`config.mk`:
```
export PLATFORM = ihp-sg13g2
export DESIGN_NAME = run_step_controller
export DESIGN_NICKNAME = d
export VERILOG_FILES = /design/src/rtl/run_step_controller_pkg.sv /design/src/rtl/run_step_controller_button_debouncer.sv /design/src/rtl/run_step_controller.sv
export SDC_FILE = /design/constraint.sdc
export NUM_CORES = 1
export LEC_CHECK = 0
export BUFFER_PORTS_ARGS = -buffer_cell sg13g2_buf_1
export CAP_MARGIN = 10
export CORE_MARGIN = 25
export CORE_UTILIZATION = 35
export CTS_BUF_LIST = sg13g2_buf_8
export CTS_CLUSTER_DIAMETER = 40
export DETAILED_ROUTE_END_ITERATION = 6
export PLACE_DENSITY_LB_ADDON = 0.25
export REMOVE_ABC_BUFFERS = 1
export SYNTH_ARGS = -nofsm -noshare
export SYNTH_HDL_FRONTEND = slang
export SYNTH_SLANG_ARGS = --single-unit
```
`constraint.sdc`:
```
create_clock -name clock -period 2.1 [get_ports clock]
set_clock_uncertainty 0.05 [all_clocks]
set_input_delay 0.42 -clock clock [delete_from_list [all_inputs] [get_ports clock]]
set_output_delay 0.42 -clock clock [all_outputs]
set_load 0.05 [all_outputs]
```
`src/rtl/run_step_controller_pkg.sv`:
```
// Shared processor constants: run/step FSM state
// encodings and halt cause codes.
package run_step_controller_pkg;

  typedef enum logic [1:0] {
    S_HALT = 2'b00,
    S_RUN  = 2'b01,
    S_STEP = 2'b10,
    S_DONE = 2'b11
  } state_t;

  typedef enum logic [1:0] {
    C_NONE  = 2'b00,
    C_BREAK = 2'b01,
    C_STOP  = 2'b10,
    C_ERROR = 2'b11
  } cause_t;

endpackage

```
`src/rtl/run_step_controller_button_debouncer.sv`:
```
// Step button: 2-flop synchronizer, stable-sample
// debounce and rising-edge pulse.
module button_debouncer #(
  parameter int DEBOUNCE_CYCLES = 4
) (
  input  logic clock,
  input  logic reset,
  input  logic btn,
  output logic level,
  output logic rise
);

  localparam int CW = $clog2(DEBOUNCE_CYCLES + 1);

  logic          s1;
  logic          s2;
  logic [CW-1:0] cnt;

  always_ff @(posedge clock) begin
    if (!reset) begin
      s1    <= 1'b0;
      s2    <= 1'b0;
      cnt   <= '0;
      level <= 1'b0;
      rise  <= 1'b0;
    end else begin
      s1   <= btn;
      s2   <= s1;
      rise <= 1'b0;
      // cnt tracks how many samples in a row disagreed
      if (s2 == level) begin
        cnt <= '0;
      end else if (cnt == CW'(DEBOUNCE_CYCLES - 1)) begin
        cnt   <= '0;
        level <= s2;
        rise  <= s2;
      end else begin
        cnt <= cnt + CW'(1);
      end
    end
  end

endmodule

```
`src/rtl/run_step_controller.sv`:
```
// Run / single-step / breakpoint controller gating
// the processor pipeline clock enable.
module run_step_controller
  import run_step_controller_pkg::*;
#(
  parameter int DEBOUNCE_CYCLES = 4,
  parameter int CNT_W           = 16
) (
  input  logic             clock,
  input  logic             reset,
  input  logic             run_sw,
  input  logic             step_btn,
  input  logic             bp_enable,
  input  logic [7:0]       bp_addr,
  input  logic [7:0]       program_counter,
  input  logic             instr_stop,
  input  logic             error_flag,
  output logic             proc_enable,
  output logic [1:0]       state_out,
  output logic [1:0]       halt_cause,
  output logic [CNT_W-1:0] step_count
);

  state_t state;
  cause_t cause;
  logic   first_run;
  logic   run_q;
  logic   run_low_seen;
  logic   step_level;
  logic   step_req;
  logic   bp_match;
  logic   bp_hit;
  logic   stop_now;
  logic   run_rise;

  button_debouncer #(
    .DEBOUNCE_CYCLES(DEBOUNCE_CYCLES)
  ) u_btn (
    .clock(clock),
    .reset(reset),
    .btn  (step_btn),
    .level(step_level),
    .rise (step_req)
  );

  // run_low_seen blocks a switch left high across reset
  always_comb begin
    bp_match = bp_enable && (program_counter == bp_addr);
    bp_hit   = bp_match && !first_run;
    stop_now = error_flag | instr_stop | bp_hit | ~run_sw;
    run_rise = run_sw & ~run_q & run_low_seen;
    proc_enable = (state == S_STEP) ||
                  ((state == S_RUN) && !stop_now);
  end

  assign state_out  = state;
  assign halt_cause = cause;

  always_ff @(posedge clock) begin
    if (!reset) begin
      state        <= S_HALT;
      cause        <= C_NONE;
      step_count   <= '0;
      first_run    <= 1'b0;
      run_q        <= 1'b0;
      run_low_seen <= 1'b0;
    end else begin
      run_q        <= run_sw;
      run_low_seen <= run_low_seen | ~run_sw;
      first_run    <= 1'b0;
      if (proc_enable)
        step_count <= step_count + CNT_W'(1);
      unique case (state)
        S_HALT: begin
          if (step_req) begin
            state <= S_STEP;
          end else if (run_rise) begin
            state     <= S_RUN;
            cause     <= C_NONE;
            first_run <= 1'b1;
          end
        end
        S_STEP: begin
          if (error_flag) begin
            state <= S_DONE;
            cause <= C_ERROR;
          end else if (instr_stop) begin
            state <= S_DONE;
            cause <= C_STOP;
          end else begin
            state <= S_HALT;
            cause <= bp_match ? C_BREAK : C_NONE;
          end
        end
        S_RUN: begin
          if (error_flag) begin
            state <= S_DONE;
            cause <= C_ERROR;
          end else if (instr_stop) begin
            state <= S_DONE;
            cause <= C_STOP;
          end else if (bp_hit) begin
            state <= S_HALT;
            cause <= C_BREAK;
          end else if (!run_sw) begin
            state <= S_HALT;
            cause <= C_NONE;
          end
        end
        S_DONE: begin
          state <= S_DONE;
        end
        default: state <= S_HALT;
      endcase
    end
  end

  logic unused_level;
  assign unused_level = step_level;

endmodule

```
==> flow_metrics.tcl <==
set metrics [dict create \
    worstHoldPathType "reg -> reg" \
    grt_pass1_wl_um 9554 \
    critPathMaxFanout 4 \
    syn_to_final_growth_pct 22.56 \
    path_class "in -> out" \
    grt_pass1_vias 1564 \
    synth_top_area_share_pct 45.92 \
    clkPwrFrac_pct 33.7 \
    yosys_warnings 1 \
    drv_cap 0 \
    setup_violations 0 \
    worstPathRequired_ns 1.63 \
    slowest_stage "nor4_2" \
    place_congestion 0.5765 \
    hold_buffers 0 \
    start_util_pct 37.12 \
    max-clock-path-buffers 2 \
    cts_inserted_buffers 9 \
    cts_root_buf "buf_8" \
    io_pins 44 \
    p_comb_share_pct 9.3 \
    drv_fanout 0 \
    rows 24 \
    ant_nets 0 \
    drtPass1Iterations 4 \
    cp_top_family "simple AND/OR/NAND/NOR gates" \
    cts.sinks 30 \
    synth_cell_type_count 31 \
    fmax_mhz 576.3 \
    cts_setup_buffers 0 \
    p_per_area_nw_per_um2 361.5 \
    fp.dieW_um 145.6 \
    cts_resized 0 \
    p_int_mw 1.158 \
    regArea_um2 1470 \
    wl_um 6001 \
    drive_above_1_share_pct 4.947 \
    drc 0 \
    tns_ns 0 \
    avgSynthCellArea_um2 16.33 \
    antenna_found_initial 0 \
    port_buffers 43 \
    cts_max_level 3 \
    drv_slew 0 \
    netlist_instances 196 \
    endpoint_kind "primary output" \
    cpPeakStageDelay_ns 0.22 \
    wl_per_cell_um 21.20 \
    diodes 0 \
    cts_tree "done" \
    synth_top_area_cell "dfrbpq_1" \
    grt_start_max_net_pins 9 \
    hold_viol 0 \
    dp_hpwl_um 4859 \
    post-place-ws_ns 0.3243 \
    yosys-top-cells-area "dfrbpq_1, mux2_1, nor2_1" \
    viasPerCell 5.360 \
    crit_buf_inv 2 \
    core_area_um2 8622 \
    path_clk_slew_ns 0.03 \
    switchingPower_mw 0.2601 \
    vias 1517 \
    seq_power_share_pct 57.0 \
    synth_seq_area_share_pct 45.92 \
    crit_top_cell "buf_1" \
    crit_chain "buf_1, xnor2_1, nand4_1, nor4_2, nor2_1, buf_1" \
    worst-slew-pin-transition_ns 0.3153 \
    p_sw_share_pct 18.35 \
    grtUsageTotal_pct 4.101 \
    timing.final.ws_setup_ns 0.3649 \
    num-fill-cells 537 \
    arrival_ns 1.27 \
    syn-cell-area_um2 3201 \
    power_leakage_nw 306.7 \
    rsz0062_at_grt "no" \
    clkLatencyLatePin_ns 0.17 \
    dieArea_um2 21210 \
    relSlewSlack_pct 87.43 \
    timing.final.crit_share_pct 82.62 \
    period_minus_slack_ns 1.735 \
    overflow 0 \
    multi_input_area_um2 1575 \
    status "completed" \
    fin_nets 306 \
    yosys_register_bits 30 \
    startpoint_type "input pin" \
    drtIter0Drc 66 \
    worst_ir_drop_vdd_mv 2.446 \
    nWellTaps 0 \
    die_h_um 145.6 \
]
worst register-to-register path, stage by stage (launching register included):
cell	delay, ns
dfrbpq_1	0.20
buf_1	0.14
nand3b_1	0.13
o21ai_1	0.22
nand3_1	0.32
nor3_1	0.20
mux2_1	0.20
worst paths after layout:
check / to / start / cells after the start / slack (ns)
max: proc_enable / program_counter[0] / 6 / 0.36
min reg2reg: u_btn.s2 / u_btn.s1 / 1 / 0.21
max reg2reg: step_count[3] / state_out[0] / 6 / 0.53
min: u_btn.s2 / u_btn.s1 / 1 / 0.21
routing by layer:
layer	routed length [um]	track usage, %	part of all wire (%)
Metal2	2782	9.046	46
Metal3	3100	7.491	52
Metal4	118	0	2.0
Metal5	0	0	0
state kept, by name, indices dropped and copies added, names as in the netlist:
name / cells
u_btn.s2: 1
step_count: 16
u_btn.cnt: 3
run_low_seen: 1
state_out: 2
first_run: 1
u_btn.rise: 1
u_btn.s1: 1
u_btn.level: 1
run_q: 1
halt_cause: 2
logic make-up (layout without fill, tap and decap cells):
logic type	count (synthesis)	in the layout	synth area share (%)
XOR/XNOR	10	10	4.535
other	1	30	0.2268
AND/OR/NAND/NOR	104	104	30.39
buffers and inverters	15	73	4.649
AO/OA/AOI/OAI	23	23	6.915
flip-flops	30	30	45.92
multiplexers	13	13	7.370
metrics by stage:
stage | util (%) | std cells | hold slack, ns | cell area [um2] | power, mW
after detailed placement | 42.91 | 272 | 0.2068 | 3700 | 0.9465
after CTS | 45.50 | 283 | 0.2133 | 3923 | 1.437
final | 45.50 | 283 | 0.2106 | 3923 | 1.418
after global routing | 45.50 | 283 | 0.2278 | 3923 | 1.481
after floorplan | - | 218 | 0.1986 | 3306 | 0.9027
after global placement | 42.91 | 272 | 0.2005 | 3700 | 0.9450
synth_stat cells:
cell and n:
a21oi_1 8, a221oi_1 2, a22oi_1 1, and2_1 16
and3_1 1, and4_1 4, buf_1 2, buf_4 1
buf_8 2, dfrbpq_1 30, dlygate4sd2_1 2, inv_1 8
mux2_1 13, nand2_1 15, nand2_2 1, nand2b_1 4
nand3_1 6, nand3b_1 2, nand4_1 5, nor2_1 24
nor2b_1 2, nor3_1 8, nor4_1 8, nor4_2 2
o21ai_1 12, or2_1 2, or3_1 3, or3_2 1
tiehi 1, xnor2_1 9, xor2_1 1
final cells by class:
class	count	area share (%)
timing repair buffer	54	10.04
tie	30	5.550
multi-input combinational	150	40.15
inverter	8	1.110
clock buffer	9	5.412
clock inverter	2	0.2775
sequential	30	37.47
power groups by stage:
stage / Clock, mW / Sequential, mW / Combinational, mW
CTS: 0.496 / 0.808 / 0.133
global placement: 0 / 0.814 / 0.131
finish: 0.478 / 0.808 / 0.132
detailed placement: 0 / 0.815 / 0.132
floorplan: 0 / 0.838 / 0.0650
global route: 0.525 / 0.810 / 0.146
layout by cell type, fill, tap and decap left out, types with 8 or more instances in the layout:
cell type | netlist | routed
inv_1 | 8 | 10
nor3_1 | 8 | 8
buf_8 | 2 | 9
a21oi_1 | 8 | 8
buf_1 | 2 | 53
nor2_1 | 24 | 24
dfrbpq_1 | 30 | 30
o21ai_1 | 12 | 12
xnor2_1 | 9 | 9
and2_1 | 16 | 16
tiehi | 1 | 30
nand2_1 | 15 | 15
nor4_1 | 8 | 8
mux2_1 | 13 | 13
(Power assumes the default switching activity.)
